$ cat config.mk
export PLATFORM = ihp-sg13g2
export DESIGN_NAME = serial_tx_scheduler
export DESIGN_NICKNAME = d
export VERILOG_FILES = /design/src/rtl/serial_tx_scheduler.sv
export SDC_FILE = /design/constraint.sdc
export NUM_CORES = 1
export LEC_CHECK = 0
export ABC_AREA = 1
export BUFFER_PORTS_ARGS = -buffer_cell sg13g2_buf_1
export CORE_ASPECT_RATIO = 0.75
export CORE_MARGIN = 17
export CORE_UTILIZATION = 55
export DETAILED_ROUTE_END_ITERATION = 7
export GPL_TIMING_DRIVEN = 0
export PLACE_DENSITY = 0.8
export SETUP_SLACK_MARGIN = 0.15
export SLEW_MARGIN = 10
export SYNTH_ARGS = -nofsm -noshare
export SYNTH_HDL_FRONTEND = slang
export SYNTH_SLANG_ARGS = --single-unit
$ cat constraint.sdc
create_clock -name clk -period 1.9 [get_ports clk]
set_clock_uncertainty 0.1 [all_clocks]
set_input_delay 0.095 -clock clk [delete_from_list [all_inputs] [get_ports clk]]
set_output_delay 0.095 -clock clk [all_outputs]
set_load 0.02 [all_outputs]
$ cat src/rtl/serial_tx_scheduler.sv
// Round-robin scheduler that hands one character at a time from two requesters
// to a serial transmitter, with a load timeout and a fixed inter-frame gap.
//
// state | meaning
// IDLE  | waiting for a request; arbitrates and latches the frame
// LOAD  | tx_enable high until the transmitter latches the frame or timeout
// SEND  | waiting for the transmitter to finish shifting
// GAP   | fixed idle spacing before the next arbitration
module serial_tx_scheduler #(
   parameter int unsigned LOAD_TIMEOUT = 1024,
   parameter int unsigned GAP_CYCLES   = 16
) (
   input  logic       clk,
   input  logic       reset_n,
   input  logic       req0,
   input  logic [7:0] data0,
   input  logic       req1,
   input  logic [7:0] data1,
   output logic       ack0,
   output logic       ack1,
   output logic [9:0] tx_frame,
   output logic       tx_enable,
   input  logic       tx_load,
   input  logic       tx_sent,
   output logic       busy,
   output logic       grant_id,
   output logic       err
);

   typedef enum logic [1:0] {
      ST_IDLE = 2'd0,
      ST_LOAD = 2'd1,
      ST_SEND = 2'd2,
      ST_GAP  = 2'd3
   } state_t;

   localparam logic [15:0] TOUT_LAST = 16'(LOAD_TIMEOUT - 1);
   localparam logic [7:0]  GAP_LAST  = 8'(GAP_CYCLES - 1);

   state_t      state_q, state_d;
   logic [15:0] tout_cnt_q, tout_cnt_d;
   logic [7:0]  gap_cnt_q, gap_cnt_d;
   logic [9:0]  frame_q, frame_d;
   logic        grant_q, grant_d;
   logic        last_q, last_d;
   logic        ack0_q, ack0_d;
   logic        ack1_q, ack1_d;
   logic        err_q, err_d;
   logic        winner;

   always_ff @(posedge clk or negedge reset_n) begin
      if (!reset_n) begin
         state_q    <= ST_IDLE;
         tout_cnt_q <= '0;
         gap_cnt_q  <= '0;
         frame_q    <= 10'h3FF;
         grant_q    <= 1'b0;
         last_q     <= 1'b1;
         ack0_q     <= 1'b0;
         ack1_q     <= 1'b0;
         err_q      <= 1'b0;
      end else begin
         state_q    <= state_d;
         tout_cnt_q <= tout_cnt_d;
         gap_cnt_q  <= gap_cnt_d;
         frame_q    <= frame_d;
         grant_q    <= grant_d;
         last_q     <= last_d;
         ack0_q     <= ack0_d;
         ack1_q     <= ack1_d;
         err_q      <= err_d;
      end
   end

   always_comb begin
      state_d    = state_q;
      tout_cnt_d = tout_cnt_q;
      gap_cnt_d  = gap_cnt_q;
      frame_d    = frame_q;
      grant_d    = grant_q;
      last_d     = last_q;
      ack0_d     = 1'b0;
      ack1_d     = 1'b0;
      err_d      = 1'b0;
      // On a tie the requester not served last wins; otherwise the lone requester.
      winner     = (req0 && req1) ? ~last_q : req1;
      case (state_q)
         ST_IDLE: begin
            if (req0 || req1) begin
               grant_d    = winner;
               frame_d    = {1'b1, (winner ? data1 : data0), 1'b0};
               tout_cnt_d = '0;
               state_d    = ST_LOAD;
            end
         end
         ST_LOAD: begin
            if (tx_load) begin
               state_d = ST_SEND;
            end else if (tout_cnt_q == TOUT_LAST) begin
               err_d     = 1'b1;
               last_d    = grant_q;
               gap_cnt_d = GAP_LAST;
               state_d   = ST_GAP;
            end else begin
               tout_cnt_d = tout_cnt_q + 16'd1;
            end
         end
         ST_SEND: begin
            if (tx_sent) begin
               ack0_d    = ~grant_q;
               ack1_d    = grant_q;
               last_d    = grant_q;
               gap_cnt_d = GAP_LAST;
               state_d   = ST_GAP;
            end
         end
         ST_GAP: begin
            if (gap_cnt_q == 8'd0) begin
               state_d = ST_IDLE;
            end else begin
               gap_cnt_d = gap_cnt_q - 8'd1;
            end
         end
         default: state_d = ST_IDLE;
      endcase
   end

   always_comb begin
      tx_enable = (state_q == ST_LOAD);
      busy      = (state_q != ST_IDLE);
      tx_frame  = frame_q;
      grant_id  = grant_q;
      ack0      = ack0_q;
      ack1      = ack1_q;
      err       = err_q;
   end

endmodule

$ cat ihp-sg13g2_excerpts/config.mk
# Excerpt of ihp-sg13g2/config.mk
# A value set with ?= is a default, which the design's own settings replace.
export DONT_USE_CELLS += \
sg13g2_lgcp_1 \
sg13g2_sighold \
sg13g2_slgcp_1 \
sg13g2_dfrbp_2
export IO_PLACER_V ?= Metal2
export IO_PLACER_H ?= Metal3
export MIN_ROUTING_LAYER    ?= Metal2
export MAX_ROUTING_LAYER    ?= Metal5
$ cat ihp-sg13g2_excerpts/tech.lef
# Excerpt of ihp-sg13g2/lef/sg13g2_tech.lef
LAYER Metal2
  TYPE ROUTING ;
  DIRECTION VERTICAL ;
  PITCH 0.48 ;
  WIDTH 0.20 ;
END Metal2
LAYER Metal3
  TYPE ROUTING ;
  DIRECTION HORIZONTAL ;
  PITCH 0.42 ;
  WIDTH 0.20 ;
END Metal3
LAYER Metal4
  TYPE ROUTING ;
  DIRECTION VERTICAL ;
  PITCH 0.48 ;
  WIDTH 0.20 ;
END Metal4
LAYER Metal5
  TYPE ROUTING ;
  DIRECTION HORIZONTAL ;
  PITCH 0.42 ;
  WIDTH 0.20 ;
END Metal5
# Excerpt of ihp-sg13g2/lef/sg13g2_stdcell.lef
SITE CoreSite
  CLASS CORE ;
  SIZE 0.48 BY 3.78 ;
END CoreSite
$ cat ihp-sg13g2_excerpts/setRC.tcl
# Excerpt of ihp-sg13g2/setRC.tcl
# Resistance in kohm and capacitance in pF, per um of wire. Final timing uses extracted values instead.
set_layer_rc -layer Metal2 -resistance 2.53519E-03 -capacitance 1.69121E-04
set_layer_rc -layer Metal3 -resistance 1.54329E-03 -capacitance 1.82832E-04
set_layer_rc -layer Metal4 -resistance 6.31424E-04 -capacitance 1.66454E-04
set_layer_rc -layer Metal5 -resistance 6.84051E-04 -capacitance 8.57431E-05
set_wire_rc -signal -resistance 2.07259E-03 -capacitance 1.73072E-04
set_wire_rc -clock -resistance 2.48603E-03 -capacitance 1.44812E-04
$ cat ihp-sg13g2_excerpts/cells.lib
/* An excerpt, not the whole library; the values are those that the flow read. It holds, for a
   selection of cell families, the type with the most total area after synthesis. Some cells of the
   worst setup path after layout are included. Some of that path's arcs have their delay table, with
   only the index points near the path's slews and loads. Of an arc's conditions, only those that
   set its delay on the path are kept. The other tables are samples, cut to their first index
   points. Other cells, attributes and tables are omitted. */
/* ihp-sg13g2/lib/sg13g2_stdcell_typ_1p20V_25C.lib */
library (sg13g2_stdcell_typ_1p20V_25C) {
  delay_model : table_lookup;
  capacitive_load_unit (1,pf);
  leakage_power_unit : "1pW";
  time_unit : "1ns";
  voltage_unit : "1V";
  nom_temperature : 25;
  nom_voltage : 1.2;
  operating_conditions (sg13g2_stdcell_typ_1p20V_25C) {
    process : 1;
    temperature : 25;
    voltage : 1.2;
  }
  lu_table_template (TIMING_DELAY_7x7ds1) {
    variable_1 : input_net_transition;
    variable_2 : total_output_net_capacitance;
  }
  power_lut_template (passive_POWER_7x1ds1) {
    variable_1 : input_transition_time;
  }
  cell (sg13g2_a21oi_1) {
    area : 9.072;
    pin (Y) {
      direction : "output";
      function : "!((A1*A2)+B1)";
      timing () {
        related_pin : "B1";
        timing_sense : negative_unate;
        timing_type : combinational;
        when : "(A1 * !A2)";
        cell_rise (TIMING_DELAY_7x7ds1) {
          index_1 ("0.0186, 0.0966, 0.174");
          index_2 ("0.001, 0.0234");
          values ( \
            "0.0442518, 0.177882", \
            "0.0714742, 0.213119", \
            "0.0880628, 0.246723" \
          );
        }
      }
    }
    pin (A1) {
      direction : "input";
      capacitance : 0.00301392;
      rise_capacitance : 0.00298592;
      fall_capacitance : 0.00304192;
    }
    pin (A2) {
      direction : "input";
      capacitance : 0.00304949;
      rise_capacitance : 0.00309582;
      fall_capacitance : 0.00300316;
    }
    pin (B1) {
      direction : "input";
      capacitance : 0.00287829;
      rise_capacitance : 0.0029488;
      fall_capacitance : 0.00280779;
    }
  }
  cell (sg13g2_buf_1) {
    area : 7.2576;
    pin (X) {
      direction : "output";
      function : "A";
      timing () {
        related_pin : "A";
        timing_sense : positive_unate;
        timing_type : combinational;
        cell_fall (TIMING_DELAY_7x7ds1) {
          index_1 ("0.0186, 0.0966");
          index_2 ("0.0234, 0.039");
          values ( \
            "0.107891, 0.142774", \
            "0.142136, 0.177085" \
          );
        }
      }
    }
    pin (A) {
      direction : "input";
      capacitance : 0.00226339;
      rise_capacitance : 0.00229273;
      fall_capacitance : 0.00223405;
    }
  }
  cell (sg13g2_dfrbpq_1) {
    area : 48.9888;
    cell_leakage_power : 510.516;
    pin (Q) {
      direction : "output";
      function : "IQ";
      timing () {
        related_pin : "CLK";
        timing_sense : non_unate;
        timing_type : rising_edge;
        cell_rise (TIMING_DELAY_7x7ds1) {
          index_1 ("0.0186, 0.0966");
          index_2 ("0.001, 0.0234");
          values ( \
            "0.156312, 0.221556", \
            "0.193883, 0.259702" \
          );
        }
      }
    }
    pin (CLK) {
      direction : "input";
      capacitance : 0.00276968;
      rise_capacitance : 0.00296935;
      fall_capacitance : 0.00253673;
      internal_power () {
        rise_power (passive_POWER_7x1ds1) {
          index_1 ("0.0186, 0.0966");
          values ( \
            "0.0110468, 0.0106605" \
          );
        }
      }
    }
    pin (D) {
      direction : "input";
      capacitance : 0.00141962;
      rise_capacitance : 0.00140953;
      fall_capacitance : 0.00142972;
    }
    pin (RESET_B) {
      direction : "input";
      capacitance : 0.00508666;
      rise_capacitance : 0.00509659;
      fall_capacitance : 0.00507838;
    }
    ff (IQ,IQN) {
      clear : "RESET_B'";
      clocked_on : "CLK";
      next_state : "D";
    }
  }
  cell (sg13g2_nand2_1) {
    area : 7.2576;
    cell_leakage_power : 81.2456;
    pin (Y) {
      direction : "output";
      function : "!(A*B)";
    }
    pin (A) {
      direction : "input";
      capacitance : 0.00288593;
      rise_capacitance : 0.00292764;
      fall_capacitance : 0.00284422;
    }
    pin (B) {
      direction : "input";
      capacitance : 0.00297812;
      rise_capacitance : 0.00309603;
      fall_capacitance : 0.0028602;
    }
  }
  cell (sg13g2_nand2_2) {
    area : 10.8864;
    pin (Y) {
      direction : "output";
      function : "!(A*B)";
      timing () {
        related_pin : "A";
        timing_sense : negative_unate;
        timing_type : combinational;
        cell_fall (TIMING_DELAY_7x7ds1) {
          index_1 ("0.0186, 0.0966");
          index_2 ("0.001, 0.0468, 0.078");
          values ( \
            "0.027759, 0.128487, 0.194985", \
            "0.0486642, 0.169885, 0.237191" \
          );
        }
      }
    }
    pin (A) {
      direction : "input";
      capacitance : 0.00559162;
      rise_capacitance : 0.00568422;
      fall_capacitance : 0.00549903;
    }
    pin (B) {
      direction : "input";
      capacitance : 0.00571313;
      rise_capacitance : 0.00595231;
      fall_capacitance : 0.00547395;
    }
  }
  cell (sg13g2_nand3_1) {
    area : 9.072;
    pin (Y) {
      direction : "output";
      function : "!(A*B*C)";
      timing () {
        related_pin : "B";
        timing_sense : negative_unate;
        timing_type : combinational;
        cell_fall (TIMING_DELAY_7x7ds1) {
          index_1 ("0.0966, 0.174, 0.3294");
          index_2 ("0.001, 0.0234, 0.039");
          values ( \
            "0.0793009, 0.223065, 0.316535", \
            "0.0964369, 0.254611, 0.349713", \
            "0.119542, 0.308527, 0.411013" \
          );
        }
      }
    }
    pin (A) {
      direction : "input";
      capacitance : 0.00287977;
      rise_capacitance : 0.00291574;
      fall_capacitance : 0.0028438;
    }
    pin (B) {
      direction : "input";
      capacitance : 0.00300949;
      rise_capacitance : 0.00311491;
      fall_capacitance : 0.00290407;
    }
    pin (C) {
      direction : "input";
      capacitance : 0.00297917;
      rise_capacitance : 0.00310025;
      fall_capacitance : 0.00285809;
    }
  }
  cell (sg13g2_nor2_1) {
    area : 7.2576;
    cell_leakage_power : 82.9235;
    pin (Y) {
      direction : "output";
      function : "!(A+B)";
    }
    pin (A) {
      direction : "input";
      capacitance : 0.00304068;
      rise_capacitance : 0.00301218;
      fall_capacitance : 0.00306918;
    }
    pin (B) {
      direction : "input";
      capacitance : 0.00291906;
      rise_capacitance : 0.00299277;
      fall_capacitance : 0.00284534;
    }
  }
  cell (sg13g2_nor2b_2) {
    area : 12.7008;
    pin (Y) {
      direction : "output";
      function : "!(A+!B_N)";
      timing () {
        related_pin : "A";
        timing_sense : negative_unate;
        timing_type : combinational;
        cell_rise (TIMING_DELAY_7x7ds1) {
          index_1 ("0.0186, 0.0966, 0.174");
          index_2 ("0.001, 0.0468");
          values ( \
            "0.0307219, 0.166918", \
            "0.0513053, 0.202243", \
            "0.0617032, 0.235822" \
          );
        }
      }
    }
    pin (A) {
      direction : "input";
      capacitance : 0.00567165;
      rise_capacitance : 0.00582798;
      fall_capacitance : 0.00551533;
    }
    pin (B_N) {
      direction : "input";
      capacitance : 0.00268047;
      rise_capacitance : 0.00272502;
      fall_capacitance : 0.00263592;
    }
  }
  cell (sg13g2_nor3_2) {
    area : 16.3296;
    pin (Y) {
      direction : "output";
      function : "!(A+B+C)";
      timing () {
        related_pin : "C";
        timing_sense : negative_unate;
        timing_type : combinational;
        cell_rise (TIMING_DELAY_7x7ds1) {
          index_1 ("0.0966, 0.174, 0.3294");
          index_2 ("0.001, 0.0468, 0.078");
          values ( \
            "0.0695274, 0.282839, 0.420789", \
            "0.0837911, 0.313448, 0.451341", \
            "0.103388, 0.372808, 0.514885" \
          );
        }
      }
    }
    pin (A) {
      direction : "input";
      capacitance : 0.00575969;
      rise_capacitance : 0.00569391;
      fall_capacitance : 0.00582547;
    }
    pin (B) {
      direction : "input";
      capacitance : 0.0057518;
      rise_capacitance : 0.00575015;
      fall_capacitance : 0.00575344;
    }
    pin (C) {
      direction : "input";
      capacitance : 0.00557185;
      rise_capacitance : 0.00574315;
      fall_capacitance : 0.00540054;
    }
  }
}
== Use of the excerpt's cells after synthesis ==
{| class="wikitable"
|+ Cells by type
! cell !! number !! area (µm²)
|-
| dfrbpq_1 || 40 || 1959.6
|-
| nand2_1 || 46 || 333.8
|-
| nor2_1 || 36 || 261.3
|-
| nand3_1 || 17 || 154.2
|-
| a21oi_1 || 15 || 136.1
|-
| nor3_2 || 3 || 49.0
|-
| nand2_2 || 4 || 43.5
|-
| buf_1 || 4 || 29.0
|-
| nor2b_2 || 2 || 25.4
|-
| types not in the excerpt (16) || 91 || 816.5
|-
| all cells || 258 || 3808.4
|}

== Worst setup path after layout, arc by arc ==
Loads are pin plus wire capacitance. Wire resistance can move a delay away from a plain table lookup.

* Kind: reg-to-reg
* Clock arrival at the launching flip-flop: 0.2286 ns

{| class="wikitable"
|+ Arc by arc
! cell !! arc !! edges !! wire delay to the input (ns) !! input slew (ns) !! output load (pF) !! arc delay (ns)
|-
| dfrbpq_1 || CLK -> Q || rise -> rise || 0.0000 || 0.0391 || 0.0146 || 0.2057
|-
| nand2_2 || A -> Y || rise -> fall || 0.0002 || 0.0676 || 0.0087 || 0.0598
|-
| nor2b_2 || A -> Y || fall -> rise || 0.0001 || 0.0449 || 0.0165 || 0.0854
|-
| nand3_1 || A -> Y || rise -> fall || 0.0003 || 0.0861 || 0.0096 || 0.1221
|-
| nor3_2 || C -> Y || fall -> rise || 0.0000 || 0.1070 || 0.0148 || 0.1361
|-
| nand3_1 || B -> Y || rise -> fall || 0.0002 || 0.1328 || 0.0146 || 0.1784
|-
| nor2_2 || B -> Y || fall -> rise || 0.0001 || 0.1499 || 0.0122 || 0.1058
|-
| nor2b_2 || A -> Y || rise -> fall || 0.0001 || 0.0862 || 0.0192 || 0.0681
|-
| buf_1 || A -> X || fall -> fall || 0.0002 || 0.0490 || 0.0373 || 0.1516
|-
| nand2_1 || A -> Y || fall -> rise || 0.0010 || 0.1207 || 0.0096 || 0.0826
|-
| nand2_1 || A -> Y || rise -> fall || 0.0001 || 0.0651 || 0.0035 || 0.0555
|-
| a21oi_1 || B1 -> Y || fall -> rise || 0.0000 || 0.0516 || 0.0027 || 0.0659
|}

* Arrival: 1.5480 ns
* Required time: 1.9098 ns
* Setup slack: 0.3618 ns

==> reports/summary.log <==
[timing] relative max-transition margin 90.7%
[global_route] Total Routing Usage GR 7.75%
[worst_setup_path] sort of element at the end of the critical path flip-flop
[run] max-cap check violation count 0
[synth] Mean Syn Cell Area 14.8 sq um
[power] P_leak 144 nW
[worst_setup_path] crit-path cells nand2_2 > nor2b_2 > nand3_1 > nor3_2 > nand3_1 > nor2_2 > nor2b_2 > buf_1 > nand2_1 > nand2_1 > a21oi_1
[place] worst slack at placement 0.364 ns
[die] Std-Cell Rows 18
[place] routability congestion estimate 0.535
[synth] post-synthesis compound-gate area fraction 6.91%
[synth] Yosys reg bits 40
[synth] simple logic cell fraction of the synthesized area 31.6%
[cells_and_area] commonest cells after routing, fill and taps aside sg13g2_buf_1 (54), sg13g2_nand2_1 (46), sg13g2_dfrbpq_1 (40), sg13g2_nor2_1 (36), sg13g2_inv_1 (34)
[die] IO Pins 38
[power] worst ir drop on vdd 0.00729 V
[timing] max-fanout violation count 0
[timing] number of hold-slack violations in the final timing report 0
[die] Die Height 106 microns
[place] DP Wirelength 5210 microns
[synth] sequential area share after synthesis 51.5%
[cells_and_area] count of fill cells added during filler insertion 302
[global_route] largest net degree at the start of global routing 9
[synth] mux cell area share after synthesis 3.81%
[synth] Ys Warns 1
[synth] Netlist cell types 25
[synth] Top FF cell, synth sg13g2_dfrbpq_1
[die] width of the chip 130 microns
[synth] number of nets produced by synthesis 280
[worst_setup_path] delay of the slowest cell on the worst path 0.21 ns
[global_route] total overflow reported by the global router 0
[routing] number of violations reported at the end of detailed-routing iteration 0 110
[die] core area 6500 sq um
[cells_and_area] leading cell type in the layout, fill and taps excluded sg13g2_buf_1
[timing] Worst Max-Slew Pin Slew 0.233 ns
[synth] largest family of logic cells by synthesized area simple AND/OR/NAND/NOR gates
[timing] Final Setup Violations 0
[worst_setup_path] maximum fanout along the worst path 8
[synth] post-synthesis instance area 3810 sq um
[die] die footprint 13800 sq um
[timing] Final Slew Violations 0
[global_route] via count of the first global-routing pass 1923
[timing] time the worst path needs with I/O delays and setup 1.54 ns
[cells_and_area] area overhead of the layout relative to synthesis 20.7%
[cells_and_area] net total in the final layout 359
[die] Initial Util 58.6%
[place] total placed cells including tap cells 306
[routing] aggregate routed wire length 7180 microns
[routing] detailed-routing iteration count for the pre-antenna-repair pass 4
[die] Well Taps 0
[cts] Worst-path clk slew 0.04 ns
[global_route] initial antenna violation count 0
[worst_setup_path] Setup crit start kind flip-flop
[cells_and_area] fraction of final layout cells with drive strength greater than 1 7.76%
[timing] final worst-path cycle share 81.0%
[routing] number of routed nets with antenna violations 0
[cts] # clock sinks 40
[timing] maximum frequency from static timing analysis 0.650 GHz
[timing] Setup TNS Final 0 ns
[routing] remaining routing DRC violations 0
[routing] detail-routed via count per cell 5.53
[power] power per cell area 610 nW/um^2
[timing] worst path setup slack after routing 0.362 ns
[cts] Max Buffers Root-to-Sink 2
[cts] H-tree depth 3
[min_path] class of the worst hold path input pin to flip-flop
[cts] number of buffers created by CTS 9
[worst_setup_path] master of the slowest instance on the critical path sg13g2_dfrbpq_1
[worst_setup_path] required time of the critical path 1.91 ns
[synth] number of instances in the synthesized netlist 258
[worst_setup_path] class of the most critical setup path flip-flop to flip-flop
[cells_and_area] Finished Layout Cells 335
[cts] CTS root buffer sg13g2_buf_4
[cells_and_area] number of inserted diodes 0
[cts] CTS tree done
[global_route] first-pass GRT wire length 11600 microns
[synth] synthesized-area fraction occupied by xor and xnor cells 0%
[run_status] run status complete, no violations
[cts] clock network latency to the later pin of the worst-skew pair 0.23 ns
[routing] via count 1853
[worst_setup_path] arrival time worst endpoint 1.55 ns
[routing] detail-routed net length per standard cell 21.4 microns
[timing] setup repair after global routing missed its margin no
[place] count of buffers from port buffering 36
[layer usage]
metal,up-vias,global-route usage [%],wire (microns)
Metal4,0,0.0360,179
Metal5,-,0,0
Metal2,803,19.6,3590
Metal3,43,12.5,3410
Metal1,1007,-,-
[worst max-delay path, delay by kind of cell (launching register included)]
family,cells,cell delay [ns]
AO/OA/AOI/OAI,1,0.07
buffers and inverters,1,0.15
AND/OR/NAND/NOR,9,0.91
flip-flops,1,0.21
[per-stage QoR]
step                hold WS, ns  total power, W  area, sq um  utilization, %
floorplan                0.0509         0.00214         3810               -
global placement          0.168         0.00235         4070            62.6
detailed placement        0.168         0.00240         4160            64.0
CTS                      0.0255         0.00279         4580            70.5
global route             0.0618         0.00296         4600            70.7
finish                   0.0462         0.00280         4600            70.7
[layout make-up]
cell class	count	area [sq um]	share of cell area (%)
Sequential cell	40	1960	42.6
Inverter	34	185	4.03
Tie cell	1	7.26	0.158
Clock buffer	9	131	2.84
Multi-Input combinational cell	178	1610	35.1
Buffer	5	43.5	0.947
Timing Repair Buffer	68	657	14.3
[cells in the mapped netlist, types with 5 or more instances]
| library cell | instances | share of area [%] |
|---|---|---|
| sg13g2_dfrbpq_1 | 40 | 51 |
| sg13g2_nor2_1 | 36 | 6.9 |
| sg13g2_nand2b_1 | 5 | 1.2 |
| sg13g2_nand2_1 | 46 | 8.8 |
| sg13g2_inv_1 | 34 | 4.9 |
| sg13g2_o21ai_1 | 14 | 3.3 |
| sg13g2_nand3_1 | 17 | 4.0 |
| sg13g2_nor2b_1 | 5 | 1.2 |
| sg13g2_mux2_1 | 8 | 3.8 |
| sg13g2_nor3_1 | 7 | 1.7 |
| sg13g2_a21oi_1 | 15 | 3.6 |
[what timing repair did]
item | CTS | global route
setup buffers | 0 | 2
hold buffers | 18 | 0
setup endpoints to repair | 0 | 1
hold endpoints to repair | 11 | 0
resized for setup | 0 | 0
[report_power, final]
part	internal (W)	total (W)	switching, W
logic	0.000343	0.000880	0.000537
registers	0.00146	0.00157	0.000109
clock network	0.000173	0.000357	0.000183
[cells by family after synthesis]
kind of cell,Yosys count
buffers and inverters,39
AO/OA/AOI/OAI,29
flip-flops,40
other,1
multiplexers,8
AND/OR/NAND/NOR,141
[sequential cells by signal, indices dropped and copies added, names as in the netlist]
register and flops:
gap_cnt_q 8, tx_frame 9, tout_cnt_q 16, last_q 1, ack0 1, state_q 2
grant_id 1, ack1 1, err 1
[final timing paths]
kind	cells past startpoint	start	end	slack (ns)
hold reg to reg	2	gap_cnt_q[7]$_DFFE_PN0P_	gap_cnt_q[7]$_DFFE_PN0P_	0.18
min in group asynchronous	2	reset_n	tout_cnt_q[14]$_DFFE_PN0P_	0.14
setup reg to reg	11	tout_cnt_q[0]$_DFFE_PN0P_	tout_cnt_q[11]$_DFFE_PN0P_	0.36
setup / recovery	11	tout_cnt_q[0]$_DFFE_PN0P_	tout_cnt_q[11]$_DFFE_PN0P_	0.36
hold / removal	4	req1	grant_id$_DFFE_PN0P_	0.05
max in group asynchronous	3	reset_n	tx_frame[7]$_DFFE_PN1P_	1.24
No activity file was read; power rests on OpenSTA's default activity.
